[config.mk]
export PLATFORM = ihp-sg13g2
export DESIGN_NAME = dmem_arbiter
export DESIGN_NICKNAME = d
export VERILOG_FILES = /design/src/rtl/dmem_arbiter.sv
export SDC_FILE = /design/constraint.sdc
export NUM_CORES = 1
export LEC_CHECK = 0
export BUFFER_PORTS_ARGS = -buffer_cell sg13g2_buf_2
export CAP_MARGIN = 15
export CORE_MARGIN = 20
export CORE_UTILIZATION = 31
export DETAILED_ROUTE_END_ITERATION = 7
export GPL_TIMING_DRIVEN = 0
export PLACE_DENSITY = 0.79
export SLEW_MARGIN = 20
export SYNTH_ARGS = -nofsm -noshare
export SYNTH_HDL_FRONTEND = slang
export SYNTH_SLANG_ARGS = --single-unit
[constraint.sdc]
create_clock -name clk -period 1.1 [get_ports clk]
set_clock_uncertainty 0.05 [all_clocks]
set_input_delay 0 -clock clk [delete_from_list [all_inputs] [get_ports clk]]
set_output_delay 0 -clock clk [all_outputs]
set_load 0.005 [all_outputs]
[src/rtl/dmem_arbiter.sv]
`default_nettype none
// ============================================================================
// Module   : dmem_arbiter
// Purpose  : Two-port (CPU / debug) data-memory arbiter. CPU has priority
//            unless the debug port has been starved for STARVE_LIMIT cycles.
//            Accesses at or above IO_BASE insert a one-cycle hold during
//            which nothing is granted. Read data comes back one cycle after
//            the grant and is routed to the port that issued the read.
// Revision : 1.0 - initial release
// ============================================================================
module dmem_arbiter #(
  parameter int                 DBITS        = 32,
  parameter int                 STARVE_LIMIT = 4,
  parameter logic [DBITS-1:0]   IO_BASE      = 32'hF0000000
) (
  input  logic             clk,
  input  logic             reset,
  // CPU memory-stage port
  input  logic             c_req,
  input  logic             c_we,
  input  logic [DBITS-1:0] c_addr,
  input  logic [DBITS-1:0] c_wdata,
  output logic             c_gnt,
  output logic             c_rvalid,
  output logic [DBITS-1:0] c_rdata,
  output logic             c_stall,
  // Debug / DMA port
  input  logic             d_req,
  input  logic             d_we,
  input  logic [DBITS-1:0] d_addr,
  input  logic [DBITS-1:0] d_wdata,
  output logic             d_gnt,
  output logic             d_rvalid,
  output logic [DBITS-1:0] d_rdata,
  // Data memory
  output logic             m_wrtEn,
  output logic [DBITS-1:0] m_addr,
  output logic [DBITS-1:0] m_dIn,
  input  logic [DBITS-1:0] m_dOut
);

  localparam logic [0:0] c_ST_IDLE    = 1'b0;
  localparam logic [0:0] c_ST_IO_HOLD = 1'b1;
  localparam logic [3:0] c_STARVE_LIM = 4'(STARVE_LIMIT);

  logic [0:0] r_state;
  logic [3:0] r_starve_cnt;
  logic       r_c_owner;
  logic       r_d_owner;

  logic       w_idle;
  logic       w_starved;
  logic       w_io_hit;

  // Grants are only possible out of reset and in IDLE; gating with reset
  // keeps every combinational output at zero while reset is asserted.
  assign w_idle    = reset && (r_state == c_ST_IDLE);
  assign w_starved = (r_starve_cnt == c_STARVE_LIM);

  // Priority decision: CPU first, debug when it has waited long enough
  always_comb begin
    c_gnt = 1'b0;
    d_gnt = 1'b0;
    if (w_idle) begin
      if (c_req && d_req) begin
        d_gnt = w_starved;
        c_gnt = !w_starved;
      end else begin
        c_gnt = c_req;
        d_gnt = d_req;
      end
    end
  end

  assign c_stall = c_req && !c_gnt;

  // Memory-side mux driven by whichever port holds the grant
  always_comb begin
    m_wrtEn = 1'b0;
    m_addr  = '0;
    m_dIn   = '0;
    if (c_gnt) begin
      m_wrtEn = c_we;
      m_addr  = c_addr;
      m_dIn   = c_wdata;
    end else if (d_gnt) begin
      m_wrtEn = d_we;
      m_addr  = d_addr;
      m_dIn   = d_wdata;
    end
  end

  assign w_io_hit = (c_gnt || d_gnt) && (m_addr >= IO_BASE);

  // Read return: the owner register selects which port sees m_dOut
  assign c_rvalid = r_c_owner;
  assign d_rvalid = r_d_owner;
  assign c_rdata  = r_c_owner ? m_dOut : '0;
  assign d_rdata  = r_d_owner ? m_dOut : '0;

  // State, starvation counter and read-owner tracking
  always_ff @(posedge clk or negedge reset) begin
    if (!reset) begin
      r_state      <= c_ST_IDLE;
      r_starve_cnt <= 4'd0;
      r_c_owner    <= 1'b0;
      r_d_owner    <= 1'b0;
    end else begin
      r_c_owner <= c_gnt && !c_we;
      r_d_owner <= d_gnt && !d_we;

      case (r_state)
        c_ST_IDLE:    r_state <= w_io_hit ? c_ST_IO_HOLD : c_ST_IDLE;
        c_ST_IO_HOLD: r_state <= c_ST_IDLE;
        default:      r_state <= c_ST_IDLE;
      endcase

      if (d_gnt) begin
        r_starve_cnt <= 4'd0;
      end else if (d_req && (r_starve_cnt < c_STARVE_LIM)) begin
        r_starve_cnt <= r_starve_cnt + 4'd1;
      end
    end
  end

endmodule
`default_nettype wire

==> Implementation_results.wiki, run 1 <==
{| class="wikitable"
! Metric !! Value
|-
| Top post-synthesis cells by area || sg13g2_and2_1 (21%), sg13g2_o21ai_1 (20%), sg13g2_nand2_1 (16%)
|-
| Delay contributed by the slowest stage of the critical path || 180 ps
|-
| Post-placement cell count || 635
|-
| Floorplan core area || 8620 um^2
|-
| Number of clock buffers inserted by TritonCTS || 3
|-
| Core Rows || 24
|-
| Standard cell area after detailed placement || 5680 um^2
|-
| Net load switching power || 0.000633 W
|-
| Synth Flop Type || sg13g2_dfrbpq_1
|-
| Buffers on Ports || 299
|-
| Crit path arrival time || 1330 ps
|-
| GR Util Metal3 || 0.230
|-
| Outcome || complete, but fails checks
|-
| Final cell area excluding filler cells || 6600 um^2
|-
| Post-route ant nets || 0
|-
| Number of max-fanout violations in the final report || 0
|-
| Class of the tightest hold or removal check || input port to flip-flop
|-
| RR Endpoint || c_rvalid
|-
| Worst ir drop on vdd || 4.20 mV
|-
| Slowest cell on the critical path || sg13g2_dfrbpq_2
|-
| Peak clock frequency supported by timing || 0.726 GHz
|-
| Cell at the root of the clock tree || sg13g2_buf_4
|-
| Initial Util || 0.326
|-
| Setup violators final || 72
|-
| Cells on Worst Hold Path || 4
|-
| DRT iter0 DRCs || 199
|-
| Mapped cell area || 2810 um^2
|-
| Die width || 135 um
|-
| Setup slack, reg-to-reg || -210 ps
|-
| First-pass DRT Iterations || 4
|-
| Final Slew Violations || 0
|-
| Final Routed Wirelength || 18.5 mm
|-
| Total half-perimeter wirelength after legalization and detailed placement || 15.9 mm
|-
| Max-Slew Margin vs Limit || 0.932
|-
| Synth Warn # || 1
|-
| Post-route Metal2 wirelength || 8.08 mm
|-
| Height of the die || 135 um
|-
| Worst Setup End Kind || output pin
|-
| Required time of the critical path || 1050 ps
|-
| Area enclosed by the die boundary || 18300 um^2
|-
| Taps Inserted || 0
|-
| Internal power contribution || 0.00123 W
|-
| Synth-to-layout area growth || 135%
|-
| Routed wire length on Metal4 || 653 um
|-
| Remaining global-route overflow || 0
|-
| Top Family by Delay on Critical Path || buffers and inverters
|-
| Boundary pin count || 300
|-
| CTS max path bufs || 2
|-
| Diodes inserted || 0
|-
| Fraction of Metal2 tracks used by global routing || 0.288
|-
| Switching power share of the total || 0.340
|-
| Max cap viols || 0
|-
| Type of element launching the critical path || flip-flop
|-
| Combinational cell fraction of total power || 0.669
|-
| Routed vias || 3258
|-
| Cell Chain, Critical Path || or2_1, o21ai_1, nand3_1, buf_4, buf_1, buf_4, buf_8, o21ai_1, buf_2
|-
| Worst reg2reg path depth || 14
|-
| Dominant cell type by area after synthesis || sg13g2_and2_1
|-
| Worst Path Buf+Inv || 5
|-
| Fin. Hold Viols || 0
|-
| Final total power || 0.00186 W
|-
| Setup repair after global routing missed its margin || yes
|-
| Combined global-route utilization of all metal layers || 0.129
|-
| Startpoint of the lowest-slack hold path || d_addr[29]
|-
| Cells after Synth || 315
|-
| P_leak || 195 nW
|-
| Final worst slack || -277 ps
|-
| Power share of the sequential group || 0.240
|-
| Number of global-route vias before repair || 3025
|-
| Clk Latency, worst-skew pair || 170 ps
|-
| Netlist cell types || 18
|-
| CTS tree || built
|-
| DRC viols || 0
|-
| Leading cell type by number of instances after synthesis || sg13g2_and2_1
|-
| Share of the yosys chip area belonging to registers || 0.122
|-
| Syn Area/Cell || 8.93 um^2
|-
| Net Count, Synth || 481
|-
| Clock-pin slew of the registers on the worst-case setup and hold paths || 40 ps
|-
| Vias per inst || 4.85
|-
| H-tree depth || 1
|-
| Commonest cells in the netlist || sg13g2_and2_1 (65), sg13g2_inv_1 (63), sg13g2_nand2_1 (63), sg13g2_o21ai_1 (63), sg13g2_buf_1 (16)
|-
| WL Metal3 || 9.82 mm
|-
| Average wire length per cell after detail routing || 27.6 um
|-
| Sinks on Clock Net || 7
|-
| Shortest period the worst path allows || 1380 ps
|-
| Initial antenna violation count || 0
|-
| Min Hold Slack || 65.4 ps
|-
| Largest net degree at the start of global routing || 9
|-
| First-pass GRT wire length || 24.7 mm
|-
| Violations in the final reports || setup timing
|-
| Post-layout util || 0.765
|-
| Pwr/cell area || 282 nW/um^2
|-
| Share of post-route cells with drive strength above 1 || 0.528
|-
| Portion of total power attributed to the clock network || 0.091
|-
| Slew at the pin closest to its max-slew limit || 170 ps
|-
| Final Non-Filler Cells || 672
|-
| Nets || 839
|-
| Worst reg2reg startpoint || r_state
|-
| Metal4 capacity usage during global routing || 0.00288
|-
| Global placer's final weighted congestion || 0.705
|-
| Hold Crit Endpoint || r_state
|-
| Portion of synthesized cell area occupied by the leading cell type || 0.210
|-
| Count of state elements after synthesis || 7
|-
| Final clock period utilization by the worst path || 1.25
|-
| Largest fanout on the critical path || 8
|-
| Layer with the highest usage || Metal2
|-
| Category of the critical setup timing path || flip-flop to output pin
|}
[power groups by stage]
stage	logic (W)	registers [W]	clock network [W]
finish	0.00124	0.000447	0.000168
floorplan	0.000356	0.000453	0
global route	0.00132	0.000451	0.000183
CTS	0.00113	0.000459	0.000162
global placement	0.000853	0.000465	0
detailed placement	0.000906	0.000468	0
[worst register-to-register path: stages (launching register included)]
cell and delay, ps:
sg13g2_dfrbpq_2 190, sg13g2_nor2b_2 70, sg13g2_nand2_2 50, sg13g2_buf_2 80, sg13g2_buf_1 70, sg13g2_buf_1 60
sg13g2_buf_1 60, sg13g2_buf_1 70, sg13g2_buf_2 80, sg13g2_buf_2 80, sg13g2_buf_1 60, sg13g2_buf_1 60
sg13g2_buf_1 60, sg13g2_buf_1 70, sg13g2_nor3_2 60
[metal layers]
layer,share of wire,vias to the layer above
Metal2,0.44,1491
Metal4,0.035,0
Metal1,-,1666
Metal3,0.53,101
Metal5,0,-
[worst max-delay path by stage]
stage	from	cells after the start	slack, ps	endpoint
after floorplan	r_starve_cnt[0]	5	60	r_state
after global placement	r_starve_cnt[0]	7	-120	m_addr[2]
after detailed placement	r_starve_cnt[0]	9	-460	m_addr[20]
after CTS	r_starve_cnt[1]	9	-180	m_addr[16]
after global routing	r_starve_cnt[3]	9	-350	m_addr[27]
final	r_starve_cnt[0]	9	-280	m_dIn[10]
[registers in the layout, indices dropped and copies added, names as in the netlist]
| register | flops |
|---|---|
| d_rvalid | 1 |
| r_state | 1 |
| c_rvalid | 1 |
| r_starve_cnt | 4 |
[logic make-up (layout without fill, tap and decap cells)]
logic type / after synthesis / in the layout / share of synthesized area
AOI/OAI and AO/OA: 67 / 67 / 0.216
xor gates and xnor gates: 2 / 2 / 0.0103
buffers and inverters: 85 / 442 / 0.194
and+or+nand+nor: 154 / 154 / 0.457
DFF: 7 / 7 / 0.122
[what timing repair did]
| item | CTS | global route |
|---|---|---|
| hold buffers | 3 | 0 |
| setup buffers | 25 | 12 |
| gates resized for setup | 70 | 21 |
| endpoints found under the hold margin | 3 | 0 |
| pin swaps | 12 | 24 |
| setup endpoints to repair | 74 | 73 |
[final cells by class]
| cell class | count | area, um^2 |
|---|---|---|
| clock buffers | 3 | 43.5 |
| clock inverters | 1 | 5.44 |
| fillers | 411 | 2030 |
| plain buffers | 20 | 301 |
| inverters | 63 | 345 |
| multi-input cells | 223 | 1970 |
| repair buffers | 355 | 3570 |
| flip-flops and latches | 7 | 352 |
[cells in the final DEF, fill, tap and decap left out, drive strengths merged]
master       netlist  routed
or2                1       1
nand2b             2       2
inv               63      64
nor3               1       1
dfrbpq             7       7
and3               2       2
xnor2              1       1
xor2               1       1
and2              65      65
buf               22     375
nor2b              4       4
and4               1       1
nor2               5       5
o21ai             63      63
nand2             63      63
nand3             10      10
dlygate4sd3        0       3
a21oi              4       4
[through the flow]
| step | setup slack [ps] | TNS (ps) |
|---|---|---|
| after floorplan | 64.2 | 0 |
| after global placement | -115 | -5640 |
| after detailed placement | -456 | -22420 |
| after CTS | -182 | -8260 |
| after global routing | -348 | -18430 |
| final | -277 | -14160 |
Note: power is estimated with default switching activity, not from simulation.
==> inputs of run 2 (changes only) <==
==> constraint.sdc (replaced) <==
create_clock -name clk -period 1.3 [get_ports clk]
set_clock_uncertainty 0.05 [all_clocks]
set_input_delay 0 -clock clk [delete_from_list [all_inputs] [get_ports clk]]
set_output_delay 0 -clock clk [all_outputs]
set_load 0.005 [all_outputs]
==> run 2 against run 1 <==
  * The run still ends with setup timing unresolved
  * Critical path depth unchanged
  * Highest routed layer unchanged
  * Final area decreased by 4.6%
  * Largest cell class unchanged
  * Via count decreased by 1.4%
==> Implementation_results.wiki, run 2 (same netlist as run 1, synthesis figures left out) <==
{| class="wikitable"
! Metric !! Value
|-
| Outcome || complete, but fails checks
|-
| Violations in the final reports || setup timing
|-
| Buffers on Ports || 299
|-
| Number of flip-flops in the largest register || 4
|-
| Final cell area excluding filler cells || 6290 um^2
|-
| Taps Inserted || 0
|-
| Pwr/cell area || 238 nW/um^2
|-
| First-pass DRT Iterations || 4
|-
| Category of the critical setup timing path || flip-flop to output pin
|-
| Height of the die || 135 um
|-
| Worst ir drop on vdd || 2.30 mV
|-
| Routed vias || 3214
|-
| Type of element launching the critical path || flip-flop
|-
| Post-layout util || 0.730
|-
| Sinks on Clock Net || 7
|-
| Synth-to-layout area growth || 124%
|-
| Setup repair after global routing missed its margin || yes
|-
| Initial Util || 0.326
|-
| Post-route ant nets || 0
|-
| Total half-perimeter wirelength after legalization and detailed placement || 15.9 mm
|-
| Portion of total power attributed to the clock network || 0.090
|-
| Average wire length per cell after detail routing || 27.8 um
|-
| Clk Latency, worst-skew pair || 160 ps
|-
| Net load switching power || 0.000503 W
|-
| Boundary pin count || 300
|-
| Final Slew Violations || 0
|-
| Power share of the sequential group || 0.253
|-
| Peak clock frequency supported by timing || 0.761 GHz
|-
| Global placer's final weighted congestion || 0.705
|-
| Final clock period utilization by the worst path || 1.01
|-
| Most frequent standard cell in the layout excluding fill and tap cells || sg13g2_buf_2
|-
| Layer with the highest usage || Metal2
|-
| Largest register by flop count || r_starve_cnt
|-
| Cell at the root of the clock tree || sg13g2_buf_4
|-
| Fraction of Metal2 tracks used by global routing || 0.272
|-
| Internal power contribution || 0.000996 W
|-
| Crit path arrival time || 1260 ps
|-
| Number of clock buffers inserted by TritonCTS || 3
|-
| Final total power || 0.00150 W
|-
| Setup TNS || -36.0 ps
|-
| CTS tree || built
|-
| Final Routed Wirelength || 18.2 mm
|-
| Die width || 135 um
|-
| Final worst slack || -14.8 ps
|-
| Combinational cell fraction of total power || 0.657
|-
| Floorplan core area || 8620 um^2
|-
| Area enclosed by the die boundary || 18300 um^2
|-
| Core Rows || 24
|-
| Nets || 823
|-
| Metal4 capacity usage during global routing || 0.00157
|-
| Vias per inst || 4.90
|-
| Number of global-route vias before repair || 2930
|-
| Worst Setup End Kind || output pin
|-
| Largest fanout on the critical path || 8
|-
| Standard cell area after detailed placement || 5680 um^2
|-
| Max cap viols || 0
|-
| CTS max path bufs || 2
|-
| GR Util Metal3 || 0.227
|-
| Leading cell types in the layout, fill and taps excluded || sg13g2_buf_2 (306), sg13g2_and2_1 (65), sg13g2_inv_1 (64)
|-
| Setup violators final || 5
|-
| Remaining global-route overflow || 0
|-
| Diodes inserted || 0
|-
| Max-Slew Margin vs Limit || 0.921
|-
| Initial antenna violation count || 0
|-
| P_leak || 207 nW
|-
| Number of max-fanout violations in the final report || 0
|-
| First-pass GRT wire length || 23.8 mm
|-
| Slew at the pin closest to its max-slew limit || 197 ps
|-
| Combined global-route utilization of all metal layers || 0.124
|-
| H-tree depth || 1
|-
| DRT iter0 DRCs || 193
|-
| Class of the tightest hold or removal check || input port to flip-flop
|-
| Switching power share of the total || 0.335
|-
| DRC viols || 0
|-
| Required time of the critical path || 1250 ps
|-
| Shortest period the worst path allows || 1310 ps
|-
| Fin. Hold Viols || 0
|-
| Share of post-route cells with drive strength above 1 || 0.514
|-
| Clock-pin slew of the registers on the worst-case setup and hold paths || 30 ps
|-
| Count of fill cells added during filler insertion || 435
|-
| Largest net degree at the start of global routing || 9
|}
## run 2: changes by cell type in the layout (fill, tap and decap cells not counted), sizes merged
| cell | change |
|---|---|
| buf | -16 |
## run 2: power by group through the flow
stage	logic [W]	clock network (W)	registers (W)
floorplan	0.000301	0	0.000384
detailed placement	0.000767	0	0.000396
finish	0.000985	0.000135	0.000379
CTS	0.000830	0.000137	0.000391
global placement	0.000722	0	0.000393
global route	0.00106	0.000147	0.000382
## run 2: worst paths after layout
path | start | endpoint | slack, ps | depth (start not counted)
max in group asynchronous | reset | r_starve_cnt[2] | 850 | 2
max reg2reg | r_starve_cnt[1] | d_rvalid | 120 | 9
min in group asynchronous | reset | r_starve_cnt[3] | 180 | 2
min | c_req | c_rvalid | 30 | 3
max | r_starve_cnt[1] | m_addr[6] | -10 | 9
min reg2reg | r_starve_cnt[3] | r_starve_cnt[3] | 260 | 1
## run 2: area by class of cell
| type | instances | area [um^2] | area share |
|---|---|---|---|
| clock buffers | 3 | 43.5 | 0.00692 |
| clock inverters | 1 | 5.44 | 0.000865 |
| flip-flops and latches | 7 | 350 | 0.0557 |
| inverters | 63 | 343 | 0.0545 |
| plain buffers | 20 | 250 | 0.0398 |
| multi-input cells | 223 | 1930 | 0.307 |
| repair buffers | 339 | 3370 | 0.535 |
## run 2: per-layer routing
layer / vias up / routed length [um]
Metal2: 1467 / 7750
Metal4: 0 / 720
Metal5: - / 0
Metal3: 112 / 9740
Metal1: 1635 / -
## run 2: what timing repair did
action	4_1_cts	5_1_grt
setup buffers	5	11
setup endpoints to repair	66	58
gates resized for setup	28	36
endpoints found under the hold margin	3	0
hold buffers	3	0
pin swaps	4	13
## run 2: worst max-delay path: stages (launching register included)
cell and delay, ps:
sg13g2_dfrbpq_2 180, sg13g2_or2_1 110, sg13g2_o21ai_1 120, sg13g2_nand3_1 130
sg13g2_buf_4 120, sg13g2_buf_16 80, sg13g2_buf_8 80, sg13g2_buf_16 70
sg13g2_o21ai_1 100, sg13g2_buf_2 100
## run 2: through the flow
| step | setup WS [ps] | std cells | hold slack (ps) |
|---|---|---|---|
| finish | -14.8 | 656 | 32.8 |
| global route | -104 | 656 | 36.1 |
| CTS | 0.823 | 647 | 3.10 |
| detailed placement | -256 | 635 | 90.0 |
| global placement | 84.7 | 614 | 83.1 |
| floorplan | 264 | 315 | 5.85 |
==> inputs of run 3 (changes only) <==
--- a/config.mk
+++ b/config.mk
@@ -5,10 +5,11 @@
 export SDC_FILE = /design/constraint.sdc
 export NUM_CORES = 1
 export LEC_CHECK = 0
+export ABC_AREA = 1
 export BUFFER_PORTS_ARGS = -buffer_cell sg13g2_buf_2
 export CAP_MARGIN = 15
 export CORE_MARGIN = 20
-export CORE_UTILIZATION = 31
+export CORE_UTILIZATION = 34
 export DETAILED_ROUTE_END_ITERATION = 7
 export GPL_TIMING_DRIVEN = 0
 export PLACE_DENSITY = 0.79
==> run 3 against run 2 <==
  * The flow now finishes without violations
  * Die area is 5.3% higher
  * Sequential cell count did not move
  * Critical path depth did not move
  * Final area up 7.4%
  * Clock power about the same
  * Register-to-register slack worse by 20 ps
==> Implementation_results.wiki, run 3 <==
{| class="wikitable"
! Metric !! Value
|-
| Vias per inst || 4.78
|-
| Delay contributed by the slowest stage of the critical path || 190 ps
|-
| Area used by multi-input combinational logic || 1910 um^2
|-
| Slew at the pin closest to its max-slew limit || 208 ps
|-
| Mapped cell area || 3320 um^2
|-
| Peak clock frequency supported by timing || 0.769 GHz
|-
| Worst reg2reg startpoint || r_starve_cnt[3]
|-
| Initial antenna violation count || 0
|-
| Required time of the critical path || 1250 ps
|-
| Slowest cell on the critical path || sg13g2_dfrbpq_2
|-
| Area enclosed by the die boundary || 19300 um^2
|-
| Combined flip-flop and latch cell area || 348 um^2
|-
| Largest register by flop count || r_starve_cnt
|-
| Crit path arrival time || 1250 ps
|-
| Post-route Metal2 wirelength || 9.36 mm
|-
| Timing endpoint of the critical path || m_addr[3]
|-
| Outcome || complete, no violations
|-
| Synth Warn # || 1
|-
| Floorplan core area || 9300 um^2
|-
| Number of flip-flops in the largest register || 4
|-
| Setup slack, reg-to-reg || 100 ps
|-
| Class of the tightest hold or removal check || input port to async pin
|-
| Core Rows || 25
|-
| Diodes inserted || 0
|-
| Synth Flop Type || sg13g2_dfrbpq_1
|-
| Pwr/cell area || 231 nW/um^2
|-
| Sinks on Clock Net || 7
|-
| Cells after Synth || 382
|-
| Final worst slack || 0.292 ps
|-
| Max cap viols || 0
|-
| Remaining global-route overflow || 0
|-
| Highest layer used for signal routing || Metal4
|-
| Type of element launching the critical path || flip-flop
|-
| Cell Chain, Critical Path || nor2_2, nand3_1, buf_1, and2_2, inv_4, buf_4, buf_8, o21ai_1, buf_2
|-
| Count of state elements after synthesis || 7
|-
| WL Metal3 || 8.36 mm
|-
| Average wire length per cell after detail routing || 25.0 um
|-
| Final total power || 0.00156 W
|-
| Boundary pin count || 300
|-
| Global placer's final weighted congestion || 0.707
|-
| Number of clock buffers inserted by TritonCTS || 3
|-
| Max-Slew Margin vs Limit || 0.917
|-
| Top post-synthesis cells by area || sg13g2_nand2_1 (23%), sg13g2_inv_1 (21%), sg13g2_o21ai_1 (17%)
|-
| Startpoint of the worst setup timing path || r_starve_cnt[1]
|-
| Number of global-route vias before repair || 3159
|-
| Post-layout util || 0.726
|-
| Final Routed Wirelength || 18.3 mm
|-
| RR Endpoint || r_starve_cnt[2]
|-
| Post-route ant nets || 0
|-
| Buffers on Ports || 299
|-
| Share of post-route cells with drive strength above 1 || 0.518
|-
| Netlist cell types || 21
|-
| Final Slew Violations || 0
|-
| Synth-to-layout area growth || 104%
|-
| Fin. Hold Viols || 0
|-
| Height of the die || 139 um
|-
| Syn Area/Cell || 8.68 um^2
|-
| Setup TNS || 0 ps
|-
| DRT iter0 DRCs || 233
|-
| H-tree depth || 1
|-
| First-pass GRT wire length || 25.4 mm
|-
| Portion of synthesized cell area occupied by the leading cell type || 0.232
|-
| Worst reg2reg path depth || 13
|-
| Shortest period the worst path allows || 1300 ps
|-
| Taps Inserted || 0
|-
| Commonest cells in the netlist || sg13g2_inv_1 (127), sg13g2_nand2_1 (106), sg13g2_o21ai_1 (61)
|-
| Initial Util || 0.357
|-
| Clock-pin slew of the registers on the worst-case setup and hold paths || 30 ps
|-
| Routed wire length on Metal4 || 538 um
|-
| CTS tree || built
|-
| Leading cell type by number of instances after synthesis || sg13g2_inv_1
|-
| Count of fill cells added during filler insertion || 509
|-
| Nets || 898
|-
| Routed vias || 3492
|-
| Number of max-fanout violations in the final report || 0
|-
| Share of the yosys chip area belonging to registers || 0.103
|-
| Min Hold Slack || 40.8 ps
|-
| Category of the critical setup timing path || flip-flop to output pin
|-
| Most frequent standard cell in the layout excluding fill and tap cells || sg13g2_buf_2
|-
| Setup violators final || 0
|-
| P_leak || 217 nW
|-
| Worst slack, placed || -435 ps
|-
| Final clock period utilization by the worst path || 1.00
|-
| Worst ir drop on vdd || 4.08 mV
|-
| Worst Setup End Kind || output pin
|-
| Leading cell types in the layout, fill and taps excluded || sg13g2_buf_2 (309), sg13g2_inv_1 (128), sg13g2_nand2_1 (102)
|-
| Setup repair after global routing missed its margin || yes
|-
| First-pass DRT Iterations || 4
|-
| Cell at the root of the clock tree || sg13g2_buf_4
|-
| Largest net degree at the start of global routing || 9
|-
| Largest fanout on the critical path || 8
|-
| Net Count, Synth || 548
|-
| CTS max path bufs || 2
|-
| Clk Latency, worst-skew pair || 160 ps
|-
| Total half-perimeter wirelength after legalization and detailed placement || 16.2 mm
|-
| Die width || 139 um
|-
| Dominant cell type by area after synthesis || sg13g2_nand2_1
|-
| DRC viols || 0
|-
| Combined global-route utilization of all metal layers || 0.122
|}
## run 3: changes by cell type in the layout (fill, tap and decap cells not counted), moves of 3 or more
cell,before,now
sg13g2_inv_1,64,128
sg13g2_and2_1,65,2
sg13g2_nand3_1,10,6
sg13g2_a21oi_1,4,0
sg13g2_nand2_1,63,102
sg13g2_buf_2,306,309
sg13g2_buf_1,29,35
sg13g2_nand2_2,0,35
## run 3: what timing repair did
| action | CTS | global route |
|---|---|---|
| endpoints found under the hold margin | 2 | 0 |
| setup buffers | 23 | 11 |
| pin swaps | 3 | 7 |
| hold buffers | 2 | 0 |
| endpoints found under the setup margin | 58 | 63 |
| resized for setup | 32 | 28 |
## run 3: per-stage QoR
stage	cell area [um^2]	std cells
floorplan	3320	382
global placement	6030	681
detailed placement	6170	700
CTS	6600	729
global route	6760	731
finish	6760	731
## run 3: cell type report
cell class	count	share of cell area
Buffer	22	0.0556
Clock buffer	3	0.00645
Clock inverter	1	0.000806
Inverter	129	0.105
Multi-Input combinational cell	223	0.283
Sequential cell	7	0.0516
Timing Repair Buffer	346	0.497
## run 3: layer usage
| metal | track usage | up-vias |
|---|---|---|
| Metal5 | 0 | - |
| Metal4 | 0 | 0 |
| Metal3 | 0.192 | 114 |
| Metal2 | 0.311 | 1598 |
| Metal1 | - | 1780 |
## run 3: how the worst min path moves through the flow
stage	to	cells past startpoint	slack, ps
CTS	r_starve_cnt[0]	1	40
finish	r_starve_cnt[0]	1	40
detailed placement	d_rvalid	2	80
global route	r_starve_cnt[0]	1	40
global placement	d_rvalid	2	80
floorplan	c_rdata[0]	2	2
## run 3: critical path: cells and delay by family (launching register included)
kind / cells / cell delay [ps]
AOI/OAI and AO/OA: 1 / 100
buffers and inverters: 5 / 470
DFF: 1 / 190
and+or+nand+nor: 3 / 310
## run 3: cell families after synthesis
family          share of synthesized area
simple gates                        0.390
xor+xnor                          0.00875
compound gates                      0.170
flops                               0.103
buf+inv                             0.328
## run 3: report_power, final
| group | internal, W | switching [W] | total [W] |
|---|---|---|---|
| sequential | 0.000362 | 0.0000229 | 0.000385 |
| clock | 0.0000864 | 0.0000479 | 0.000134 |
| combinational | 0.000575 | 0.000466 | 0.00104 |
| total | 0.00102 | 0.000537 | 0.00156 |
